[src/rtl/debam_divider_seq.sv]
// Sequential radix-2 restoring divider: 2N-bit dividend / N-bit divisor -> N-bit quotient and
// remainder, one quotient bit per cycle, valid/ready on both sides.
// Optional build macro DEBAM_DIVIDER_ROUND_EN: round the quotient to nearest (saturating)
// on completion; the remainder stays truncated.
module debam_divider_seq #(
    parameter int unsigned N = 8
) (
    input  logic           clock,
    input  logic           reset,
    input  logic           in_valid,
    output logic           in_ready,
    input  logic [2*N-1:0] DIVIDEND,
    input  logic [N-1:0]   DIVISOR,
    output logic           out_valid,
    input  logic           out_ready,
    output logic [N-1:0]   QUOTIENT,
    output logic [N-1:0]   REMAINDER,
    output logic           div_by_zero,
    output logic           overflow
);

    localparam int unsigned CntW = (N > 1) ? $clog2(N) : 1;

    typedef enum logic [1:0] {StIdle, StCalc, StDone} state_e;

    state_e          state_q, state_d;
    logic [N-1:0]    d_q, d_d;
    logic [N:0]      r_q, r_d;
    logic [N-1:0]    q_q, q_d;
    logic [CntW-1:0] cnt_q, cnt_d;
    logic [N-1:0]    quot_q, quot_d;
    logic [N-1:0]    rem_q, rem_d;
    logic            dbz_q, dbz_d;
    logic            ovf_q, ovf_d;

    logic [N-1:0]    dividend_hi;
    logic [N:0]      r_shift;
    logic [N:0]      r_diff;
    logic            fits;
    logic [N:0]      r_next;
    logic [N-1:0]    q_next;
    logic [N-1:0]    q_final;
    logic            unused_r_msb;

    assign dividend_hi = DIVIDEND[2*N-1:N];

    // One restoring step: shift {R,Q} left, trial-subtract D, keep the difference if it fits.
    always_comb begin
        r_shift = {r_q[N-1:0], q_q[N-1]};
        fits    = (r_shift >= {1'b0, d_q});
        r_diff  = r_shift - {1'b0, d_q};
        r_next  = fits ? r_diff : r_shift;
        q_next  = {q_q[N-2:0], fits};
    end

    // R < D after every step, so its top bit is always clear once the step completes.
    assign unused_r_msb = r_next[N];

`ifdef DEBAM_DIVIDER_ROUND_EN
    // Round to nearest: bump the quotient when 2R >= D, saturating at all-ones.
    always_comb begin
        q_final = q_next;
        if (({r_next, 1'b0} >= {2'b00, d_q}) && !(&q_next)) begin
            q_final = q_next + {{(N-1){1'b0}}, 1'b1};
        end
    end
`else
    // Truncated quotient.
    always_comb begin
        q_final = q_next;
    end
`endif

    // Next-state, datapath update and handshake outputs.
    always_comb begin
        state_d   = state_q;
        d_d       = d_q;
        r_d       = r_q;
        q_d       = q_q;
        cnt_d     = cnt_q;
        quot_d    = quot_q;
        rem_d     = rem_q;
        dbz_d     = dbz_q;
        ovf_d     = ovf_q;
        in_ready  = 1'b0;
        out_valid = 1'b0;
        unique case (state_q)
            StIdle: begin
                in_ready = 1'b1;
                if (in_valid) begin
                    d_d = DIVISOR;
                    if (DIVISOR == '0) begin
                        state_d = StDone;
                        quot_d  = '1;
                        rem_d   = '0;
                        dbz_d   = 1'b1;
                        ovf_d   = 1'b0;
                    end else if (dividend_hi >= DIVISOR) begin
                        // Quotient would need more than N bits.
                        state_d = StDone;
                        quot_d  = '1;
                        rem_d   = '0;
                        dbz_d   = 1'b0;
                        ovf_d   = 1'b1;
                    end else begin
                        state_d = StCalc;
                        r_d     = {1'b0, dividend_hi};
                        q_d     = DIVIDEND[N-1:0];
                        cnt_d   = '0;
                    end
                end
            end
            StCalc: begin
                r_d   = r_next;
                q_d   = q_next;
                cnt_d = cnt_q + CntW'(1);
                if (cnt_q == CntW'(N - 1)) begin
                    state_d = StDone;
                    quot_d  = q_final;
                    rem_d   = r_next[N-1:0];
                    dbz_d   = 1'b0;
                    ovf_d   = 1'b0;
                end
            end
            StDone: begin
                out_valid = 1'b1;
                if (out_ready) begin
                    state_d = StIdle;
                end
            end
            default: begin
                state_d = StIdle;
            end
        endcase
    end

    // State and datapath registers with synchronous reset.
    always_ff @(posedge clock) begin
        if (reset) begin
            state_q <= StIdle;
            d_q     <= '0;
            r_q     <= '0;
            q_q     <= '0;
            cnt_q   <= '0;
            quot_q  <= '0;
            rem_q   <= '0;
            dbz_q   <= 1'b0;
            ovf_q   <= 1'b0;
        end else begin
            state_q <= state_d;
            d_q     <= d_d;
            r_q     <= r_d;
            q_q     <= q_d;
            cnt_q   <= cnt_d;
            quot_q  <= quot_d;
            rem_q   <= rem_d;
            dbz_q   <= dbz_d;
            ovf_q   <= ovf_d;
        end
    end

    assign QUOTIENT    = quot_q;
    assign REMAINDER   = rem_q;
    assign div_by_zero = dbz_q;
    assign overflow    = ovf_q;

endmodule

[config.mk]
export PLATFORM = ihp-sg13g2
export DESIGN_NAME = debam_divider_seq
export DESIGN_NICKNAME = d
export VERILOG_FILES = /design/src/rtl/debam_divider_seq.sv
export SDC_FILE = /design/constraint.sdc
export NUM_CORES = 1
export LEC_CHECK = 0
export BUFFER_PORTS_ARGS = -buffer_cell sg13g2_buf_2
export CORE_MARGIN = 25
export CORE_UTILIZATION = 50
export CTS_CLUSTER_SIZE = 6
export DETAILED_ROUTE_END_ITERATION = 10
export PLACE_DENSITY = 0.71
export SYNTH_ARGS = -nofsm -noshare
export SYNTH_HDL_FRONTEND = slang
export SYNTH_SLANG_ARGS = --single-unit
[constraint.sdc]
create_clock -name clock -period 3.75 [get_ports clock]
set_clock_uncertainty 0.2 [all_clocks]
set_input_delay 0.75 -clock clock [delete_from_list [all_inputs] [get_ports clock]]
set_output_delay 0.75 -clock clock [all_outputs]
set_load 0.005 [all_outputs]
* Word-level counts from Yosys, hierarchy flattened
Cells that the tools add are included.
Word-level totals: flip-flop bits (word level) 47, input port bits 28, output and inout port bits 20, logic and storage cells 69
Cells by class: add/subtract/negate cells 2, order comparisons 2, equal/unequal tests 9, mux-type cells 40, reductions and logical operators 7
Operator list (number):
- 8-bit two-way mux | 15
- 8-bit case mux with 2 select lines | 4
- 2-bit two-way mux | 5
- 2-bit != test (second input constant) | 5
- 9-bit by 8-bit >= comparator with 1-bit output | 1
- 1-bit two-way mux | 9
- 3-bit two-way mux | 3
- 8-bit >= comparator | 1
- 8-bit zero test | 1
- 4-bit AND reduction | 2
- 8-bit subtractor | 1
- 2-bit case mux with 3 select lines | 1
- 3-bit case mux with 2 select lines | 1
- 1-bit case mux with 2 select lines | 2
- 3-bit by 1-bit adder with 3-bit output (second input constant) | 1
- 3-bit == test (second input constant) | 1
- 3-bit != test (second input constant) | 1
- 3-bit AND reduction | 1
- 2-bit by 1-bit == test with 1-bit output (second input constant) | 1
- 2-bit == test (second input constant) | 1
- 2-bit zero test | 1
- 2-bit AND reduction | 1
- 2-bit nonzero test | 1

* Logic depth before layout (Yosys ltp)
Gate-level depths: netlist (run 1).
word-level depth 5, mapped depth 11

* Worst setup path before layout (run 1)
Ideal clock, no wire load.
path kind input -> register, from in DIVISOR[2], to reg q_q[0], library setup time 0.119 ns, arrival 1.804 ns, data required time 3.431 ns, path slack 1.627 ns, stages on the path 10, path through nand2b_2 -> a221oi_1 -> a21oi_2 -> a22oi_1 -> buf_2 -> nand3_1 -> buf_4 -> buf_16 -> nand3_1 -> and3_1
On the way: cells in the longest elaborated chain, start to end 3, elaborated cells between the ends (all ways) 5, classes of those cells 1 x order compare; 2 x eq/ne; 2 x reduce/logical
RTL lines:
- from (decl) | line 13 | input logic [N-1:0] DIVISOR,
- 8-bit >= comparator / 8-bit zero test (equally long branches) | line 98, 92
- 2-bit != test (no line)
- 4-bit AND reduction (no line) (*)
- to (signal assigned) | line 153 | q_q <= q_d;
- to (decl) | line 29 | logic [N-1:0] q_q, q_d;
Mark *: on every way between the ends. The rest lies on a longest branch, timed or not. A chain may end at the register's enable or synchronous reset.

* Final worst setup path (run 1)
from in DIVISOR[2], to reg q_q[2]
The elaborated chain is that of the path after synthesis.

==> results of run 1 <==
## Yosys cell counts, drive strengths merged (8+ instances only)
cell type	count	share of area, %
buf	31	5.1
a21o	9	1.9
a22oi	8	1.5
o21ai	32	4.9
nor2	28	3.4
dfrbpq	47	39
nand3	18	2.8
nand2b	18	2.9
nand2	59	7.3
nor2b	24	3.7
nor4	13	2.8
a21oi	35	5.7
a221oi	21	5.2
inv	35	3.2
nor3	17	2.6
## cell type report
class	instances	area share (%)
multi-input combinational	319	46.4
tie	47	5.12
clock inverter	1	0.0817
timing repair buffer	71	9.02
clock buffer	9	1.96
sequential	47	34.6
inverter	35	2.86
## sequential cells by signal (all words and copies together), names as in the netlist
name	cells
QUOTIENT	8
REMAINDER	8
cnt_q	3
d_q	8
div_by_zero	1
overflow	1
q_q	8
r_q	8
state_q	2
## cells by family (layout without fill, tap and decap cells)
| kind of cell | Yosys count | count (layout) | synth area share, % |
|---|---|---|---|
| AND/OR/NAND/NOR | 203 | 203 | 30.4 |
| AO/OA/AOI/OAI | 105 | 105 | 19.2 |
| buffers and inverters | 66 | 116 | 8.35 |
| flip-flops | 47 | 47 | 39.1 |
| XOR/XNOR | 8 | 8 | 1.97 |
| multiplexers | 3 | 3 | 0.924 |
| other | 1 | 47 | 0.123 |
## routing by layer
| metal | vias to the layer above | wire [microns] | GRT usage [%] |
|---|---|---|---|
| Metal4 | 0 | 268 | 0 |
| Metal5 | - | 0 | 0 |
| Metal1 | 1680 | - | - |
| Metal3 | 51 | 5440 | 10.4 |
| Metal2 | 1344 | 6060 | 15.9 |
## power breakdown
part,internal [W],switching [W]
clock network,0.0000891,0.000109
registers,0.000740,0.0000267
logic,0.000121,0.000182
## per-stage QoR
step | util [%] | instances | worst slack (ns)
floorplan | - | 479 | 1.63
global placement | 57.1 | 519 | 1.18
finish | 58.3 | 529 | 1.32
CTS | 58.3 | 529 | 1.34
detailed placement | 57.1 | 519 | 1.09
global route | 58.3 | 529 | 1.18
## final timing paths
path / from / to / slack, ns / cells after the start
hold reg to reg: REMAINDER[4]$_SDFFE_PP0P_ / REMAINDER[4]$_SDFFE_PP0P_ / 0.08 / 2
setup reg to reg: q_q[7]$_SDFFE_PP0P_ / r_q[5]$_SDFFE_PP0P_ / 1.77 / 7
hold / removal: REMAINDER[4]$_SDFFE_PP0P_ / REMAINDER[4]$_SDFFE_PP0P_ / 0.08 / 2
setup / recovery: DIVISOR[2] / q_q[2]$_SDFFE_PP0P_ / 1.32 / 10
## critical path, delay by kind of cell
family | cells | cell delay (ns)
buffers and inverters | 3 | 0.40
AND/OR/NAND/NOR | 4 | 0.53
AO/OA/AOI/OAI | 3 | 0.66
==> impl_metrics.json, run 1 <==
{
  "outcome": "complete, no violations",
  "syn-cell-area_sq_mm": 0.00589,
  "io_pins": 48,
  "drv_cap": 0,
  "start_util_pct": 51.5,
  "final_common_cell": "nand2_1",
  "seq_area_frac_synth_pct": 39.1,
  "cts_tree": "built",
  "drv_fanout": 0,
  "period_share_pct": 64.9,
  "netlist-cell-type-count": 33,
  "critical_path.max_fanout": 8,
  "cts_buffers": 9,
  "multi_input_area_sq_mm": 0.00309,
  "holdWs_ns": 0.0821,
  "drt-total-wl_mm": 11.8,
  "routabilityCongestion": 0.493,
  "cts.clk_slew.worst_paths_ns": 0.04,
  "grt_setup_unrepaired": "false",
  "cpMaxStageDelayCell": "a221oi_1",
  "ff_latch_area_sq_mm": 0.00230,
  "final_area_sq_mm": 0.00666,
  "grt_pass1_vias": 3177,
  "synth_cells": 433,
  "ys_ff_latch": 47,
  "worstSkewPairLatency_ns": 0.23,
  "worst_slew_pin_slew_ns": 0.506,
  "hold_path.class": "flop to flop",
  "irDropWorstVdd_v": 0.00180,
  "final_hold_viol_count": 0,
  "cts_setup_buffers": 0,
  "critPathLaunchType": "input port",
  "setup_violations": 0,
  "ant_nets": 0,
  "power_w": 0.00127,
  "num_antenna_cells": 0,
  "cts_sinks": 47,
  "die_x_microns": 159,
  "fin_crit_ns": 2.43,
  "required_ns": 3.65,
  "num_tap_cells": 0,
  "area_growth_pct": 13.1,
  "fmax_ghz": 0.411,
  "setup_tns_ns": 0,
  "place_hpwl_mm": 9.65,
  "crit_path_max_incr_delay_ns": 0.28,
  "dpl_cell_area_sq_mm": 0.00652,
  "cp-end-kind": "flop",
  "cts_max_level": 3,
  "synth_warnings": 1,
  "vias_per_cell": 5.81,
  "crit_path_frequent_cell": "buf_1",
  "gr-total-overflow": 0,
  "routedWlPerCell_microns": 22.3,
  "cts_root_buffer": "buf_4",
  "portBuffers": 47,
  "max_slew_margin_pct": 79.8,
  "grt_antenna_before_repair": 0,
  "fill_cells": 675,
  "slew_violations": 0,
  "p_leak_nw": 318,
  "worstPathArrival_ns": 2.33,
  "cts_buffer_depth": 2,
  "grt_usage_pct": 6.44,
  "dominantRegCellSynth": "dfrbpq_1",
  "grt_max_degree": 9,
  "fp.dieH_microns": 159,
  "layout_common_cells": "nand2_1, dfrbpq_1, tiehi, buf_2, inv_1",
  "row_count": 28,
  "grt_pass1_wl_mm": 19.2,
  "layout.nets": 558,
  "num_vias": 3075,
  "syn_area_per_cell_sq_um": 13.6,
  "drive_gt1_share_pct": 11.7,
  "path_cells": "buf_2, nand2b_2, a221oi_1, a21oi_2, a22oi_1, nand3_1, buf_1, buf_1, nor2b_1, nor3_1",
  "critical_path_class": "input port to flop",
  "dr.pass1.iters": 4,
  "cts_resized": 0,
  "ctsHoldBuffers": 0,
  "detail_route.iter0.violations": 174,
  "powerDensity_mw_per_mm2": 190,
  "fp.dieArea_sq_mm": 0.0251,
  "coreArea_sq_mm": 0.0114,
  "drcViolationCount": 0
}
(Power assumes the default switching activity.)
==> run 2, diff against run 1 <==
Settings changed: PLACE_DENSITY 0.71 to 0.74.
Clock period 3.75 ns to 2.2 ns, I/O delays scaled along.
==> run 2 against run 1 <==
Net effect: global-route usage increased by 0.11 points; cell count up 0.95%; final area grew 0.54%; clock power grew 73%; worst hold slack improved by 0.0018 ns; die area is the same; core utilization up 0.32 points; count of clock-buffer cells in the layout unchanged; largest cell class unchanged.
==> impl_metrics.json, run 2 (synthesis results as in run 1) <==
{
  "dr.pass1.iters": 5,
  "final_hold_viol_count": 0,
  "die_x_microns": 159,
  "drt-total-wl_mm": 12.1,
  "layout_common_cells": "nand2_1, dfrbpq_1, tiehi, buf_2, inv_1",
  "irDropWorstVdd_v": 0.00272,
  "worst_slew_pin_slew_ns": 0.332,
  "io_pins": 48,
  "cts_max_level": 3,
  "layout.nets": 563,
  "cts_tree": "built",
  "grt_pass1_wl_mm": 19.5,
  "grt_setup_unrepaired": "false",
  "num_vias": 3206,
  "crit_path_max_incr_delay_ns": 0.26,
  "cts_buffers": 9,
  "final_common_cell": "nand2_1",
  "multi_input_area_sq_mm": 0.00309,
  "portBuffers": 47,
  "start_util_pct": 51.5,
  "vias_per_cell": 6.00,
  "gr-total-overflow": 0,
  "row_count": 28,
  "grt_max_degree": 9,
  "cts_setup_buffers": 0,
  "p_leak_nw": 315,
  "cts_root_buffer": "buf_4",
  "cts.clk_slew.worst_paths_ns": 0.04,
  "coreArea_sq_mm": 0.0114,
  "setup_violations": 0,
  "routabilityCongestion": 0.493,
  "max_slew_margin_pct": 86.8,
  "critical_path.max_fanout": 8,
  "cts_resized": 0,
  "routedWlPerCell_microns": 22.6,
  "slew_violations": 0,
  "critical_path_class": "input port to flop",
  "drive_gt1_share_pct": 11.6,
  "fp.dieArea_sq_mm": 0.0251,
  "detail_route.iter0.violations": 264,
  "cp-end-kind": "flop",
  "fin_util_pct": 58.6,
  "fill_cells": 672,
  "fp.dieH_microns": 159,
  "num_antenna_cells": 0,
  "area_growth_pct": 13.7,
  "path_cells": "buf_2, nand2b_2, a221oi_1, a21oi_2, a21oi_2, nand3_1, buf_1, nand2b_1, and3_1",
  "ctsHoldBuffers": 0,
  "hold_path.class": "flop to flop",
  "drcViolationCount": 0,
  "grt_pass1_vias": 3262,
  "outcome": "complete, no violations",
  "worstSkewPairLatency_ns": 0.23,
  "cts_sinks": 47,
  "cpMaxStageDelayCell": "a221oi_1",
  "required_ns": 2.11,
  "fmax_ghz": 0.534,
  "num_tap_cells": 0,
  "fin_crit_ns": 1.87,
  "place_hpwl_mm": 9.81,
  "ff_latch_area_sq_mm": 0.00230,
  "critPathLaunchType": "input port",
  "ant_nets": 0,
  "period_share_pct": 85.2,
  "setup_tns_ns": 0,
  "drv_fanout": 0,
  "worstPathArrival_ns": 1.79,
  "powerDensity_mw_per_mm2": 325,
  "drv_cap": 0,
  "grt_antenna_before_repair": 0,
  "crit_path_frequent_cell": "a21oi_2",
  "grt_usage_pct": 6.55,
  "cts_buffer_depth": 2
}
-- run 2: changes by cell type in the layout (fill, tap and decap cells not counted) --
cell / delta
buf_1: +5
-- run 2: through the flow --
step	setup slack (ns)	total power, W	hold slack [ns]	area (sq um)	std cells
detailed placement	0.128	0.00184	0.0750	6560	524
CTS	0.371	0.00219	0.0891	6700	534
finish	0.326	0.00218	0.0839	6700	534
global placement	0.166	0.00183	0.0704	6560	524
floorplan	0.387	0.00172	0.0702	6230	479
global route	0.217	0.00230	0.100	6700	534
-- run 2: power breakdown --
group	switching (W)	internal, W
logic	0.000316	0.000212
registers	0.0000468	0.00126
clock network	0.000189	0.000152
total	0.000552	0.00162
-- run 2: routing by layer --
layer / track usage, % / vias up / routed length [microns]
Metal1: - / 1687 / -
Metal2: 16.2 / 1405 / 6130
Metal3: 10.6 / 107 / 5450
Metal4: 0 / 7 / 501
Metal5: 0 / - / 18
-- run 2: area by class of cell --
cell class | count | share of cell area (%)
flip-flops and latches | 47 | 34.4
tie cells | 47 | 5.09
repair buffers | 76 | 9.51
clock buffers | 9 | 1.95
clock inverters | 1 | 0.0813
multi-input cells | 319 | 46.1
inverters | 35 | 2.84
-- run 2: final timing paths --
check	from	to	slack [ns]	cells past startpoint
max reg2reg	q_q[7]$_SDFFE_PP0P_	r_q[5]$_SDFFE_PP0P_	0.38	8
max	DIVISOR[2]	q_q[0]$_SDFFE_PP0P_	0.33	9
min	REMAINDER[4]$_SDFFE_PP0P_	REMAINDER[4]$_SDFFE_PP0P_	0.08	2
min reg2reg	REMAINDER[4]$_SDFFE_PP0P_	REMAINDER[4]$_SDFFE_PP0P_	0.08	2
-- run 2: worst max-delay path, delay by kind of cell --
family / cells / cell delay (ns)
AND/OR/NAND/NOR: 4 / 0.56
buffers and inverters: 2 / 0.26
AO/OA/AOI/OAI: 3 / 0.55
==> run 3, diff against run 2 <==
Settings changed: ABC_AREA from default to 1, PLACE_DENSITY 0.74 to 0.76.
==> run 3 against run 2 <==
Net effect: core utilization is 3.8 points higher; cell count fell by 17%; area after synthesis is 21% lower; final area shrank 16%; non-clock buffer count fell by 4; sequential share of layout area is 6.3 points higher; worst hold slack better by 0.0048 ns; wire length fell by 21%; synthesized cell count down 24%.
==> impl_metrics.json, run 3 <==
{
  "dr.pass1.iters": 4,
  "dp.cells": 433,
  "crit_path_max_incr_delay_ns": 0.22,
  "place_hpwl_mm": 7.83,
  "netlist-cell-type-count": 23,
  "cts_setup_buffers": 0,
  "cts_resized": 0,
  "crit_path_frequent_cell": "nand2_2",
  "drcViolationCount": 0,
  "setup_tns_ns": 0,
  "critical_path_class": "flop to flop",
  "drt-total-wl_mm": 9.59,
  "cpMaxStageDelayCell": "dfrbpq_1",
  "synthTopCellsByArea": "dfrbpq_1, o21ai_1, a21oi_1",
  "ant_nets": 0,
  "slew_violations": 0,
  "grt_setup_unrepaired": "false",
  "ys_ff_latch": 47,
  "critical_path.max_fanout": 7,
  "cts_root_buffer": "buf_4",
  "outcome": "complete, no violations",
  "cp_num_buf_inv": 1,
  "fp.dieH_microns": 147,
  "syn-cell-area_sq_mm": 0.00468,
  "final_hold_viol_count": 0,
  "synth_warnings": 1,
  "irDropWorstVdd_v": 0.00917,
  "cp-end-kind": "flop",
  "min_from": "cnt_q[1]$_SDFFE_PP0P_",
  "syn_area_per_cell_sq_um": 14.3,
  "num_antenna_cells": 0,
  "wl_metal4_microns": 468,
  "worstSkewPairLatency_ns": 0.23,
  "fill_cells": 506,
  "ff2ff_setup_slack_ns": 0.24,
  "powerDensity_mw_per_mm2": 567,
  "fmax_ghz": 0.509,
  "start_util_pct": 51.6,
  "cp_top_family": "simple AND/OR/NAND/NOR gates",
  "setup_violations": 0,
  "layout.nets": 472,
  "metal2Wirelength_mm": 5.06,
  "period_share_pct": 89.3,
  "cts_buffers": 9,
  "worst_slew_pin_slew_ns": 0.285,
  "synth_top_area_share_pct": 49.2,
  "final_common_cell": "o21ai_1",
  "drv_fanout": 0,
  "num_tap_cells": 0,
  "grt_usage_pct": 6.35,
  "cts_buffer_depth": 2,
  "multi_input_area_sq_mm": 0.00205,
  "grt_pass1_vias": 2483,
  "coreArea_sq_mm": 0.00907,
  "p_leak_nw": 234,
  "worstPathArrival_ns": 1.87,
  "layout_common_cells": "o21ai_1, buf_2, dfrbpq_1, tiehi, a21oi_1",
  "fp.dieArea_sq_mm": 0.0215,
  "ctsHoldBuffers": 0,
  "cts.clk_slew.worst_paths_ns": 0.05,
  "final_area_sq_mm": 0.00566,
  "num_vias": 2425,
  "hold_path.class": "flop to flop",
  "row_count": 25,
  "yosys.area.top_type": "dfrbpq_1",
  "drv_cap": 0,
  "portBuffers": 47,
  "reg2reg_to": "REMAINDER[1]$_SDFFE_PP0P_",
  "seq_area_frac_synth_pct": 49.2,
  "synth_cells": 328,
  "routedWlPerCell_microns": 21.6,
  "drive_gt1_share_pct": 16.3,
  "grt_antenna_before_repair": 0,
  "holdPathStages": 2,
  "fin_crit_ns": 1.96,
  "wl_metal3_mm": 4.05,
  "area_growth_pct": 20.9,
  "cts_max_level": 3,
  "dominantRegCellSynth": "dfrbpq_1",
  "cts_sinks": 47,
  "synth.most_common_cell": "o21ai_1",
  "reg2reg_from": "d_q[0]$_SDFFE_PP0P_",
  "grt_max_degree": 9,
  "max_slew_margin_pct": 88.6,
  "stdcell_count": 443,
  "die_x_microns": 147,
  "gr-total-overflow": 0,
  "min_to": "cnt_q[1]$_SDFFE_PP0P_",
  "path_cells": "inv_4, nor2_2, o21ai_1, nand2_1, nand2_2, nand2_2, nand2_2, nand2_2, nand2_2, nand2_2, nand3_1, nand3_1, nand2_2, nor2_2, nand2_1, o21ai_1, nor2_1, nor2_1",
  "routabilityCongestion": 0.510,
  "ff_latch_area_sq_mm": 0.00230,
  "detail_route.iter0.violations": 128,
  "synth_common_cells": "o21ai_1, dfrbpq_1, a21oi_1",
  "power_w": 0.00321,
  "cts_tree": "built",
  "critPathLaunchType": "flop",
  "reg2reg_depth": 18,
  "dpl_cell_area_sq_mm": 0.00552,
  "required_ns": 2.11,
  "vias_per_cell": 5.47,
  "grt_pass1_wl_mm": 15.4,
  "io_pins": 48
}
-- run 3: how the worst max path moves through the flow --
stage	end	startpoint	depth (start not counted)
after floorplan	q_q[0]$_SDFFE_PP0P_	DIVIDEND[9]	13
after global placement	div_by_zero$_SDFFE_PP0P_	DIVIDEND[9]	15
after detailed placement	div_by_zero$_SDFFE_PP0P_	DIVIDEND[9]	15
after CTS	REMAINDER[1]$_SDFFE_PP0P_	d_q[0]$_SDFFE_PP0P_	18
after global routing	REMAINDER[1]$_SDFFE_PP0P_	d_q[0]$_SDFFE_PP0P_	18
final	REMAINDER[1]$_SDFFE_PP0P_	d_q[0]$_SDFFE_PP0P_	18
-- run 3: cell type report --
class,instances,area share [%]
Clock buffer,9,2.31
Clock inverter,1,0.0962
Inverter,39,3.91
Multi-Input combinational cell,228,36.2
Sequential cell,47,40.7
Tie cell,47,6.03
Timing Repair Buffer,72,10.8
-- run 3: worst register-to-register path: cells and delay by family, from the launching register on --
| family | cells | stage delay [ns] |
|---|---|---|
| AND/OR/NAND/NOR | 15 | 1.18 |
| flip-flops | 1 | 0.22 |
| AO/OA/AOI/OAI | 2 | 0.20 |
| buffers and inverters | 1 | 0.04 |
-- run 3: kinds of logic after synthesis --
kind of cell,share of synthesized area (%)
and+or+nand+nor,18.7
DFF,49.2
buffers and inverters,6.90
xor gates and xnor gates,3.10
AOI/OAI and AO/OA,21.9
other,0.155
-- run 3: stage by stage --
| stage | setup WS [ns] | hold WS, ns | utilization, % |
|---|---|---|---|
| 2_1_floorplan | 0.426 | 0.0617 | - |
| 3_3_place_gp | 0.249 | 0.0714 | 60.9 |
| 6_report | 0.236 | 0.0887 | 62.4 |
| 4_1_cts | 0.187 | 0.0929 | 62.4 |
| 5_1_grt | 0.0155 | 0.113 | 62.4 |
| 3_5_place_dp | 0.204 | 0.0807 | 60.9 |
-- run 3: report_power, final --
| part | switching, W | internal, W |
|---|---|---|
| sequential | 0.000123 | 0.00157 |
| combinational | 0.000718 | 0.000455 |
| clock | 0.000187 | 0.000152 |
| total | 0.00103 | 0.00218 |
-- run 3: metal layers --
metal | GRT usage (%) | part of all wire (%) | vias up
Metal1 | - | - | 1305
Metal3 | 9.64 | 42 | 60
Metal4 | 0.128 | 4.9 | 0
Metal5 | 0 | 0 | -
Metal2 | 16.4 | 53 | 1060
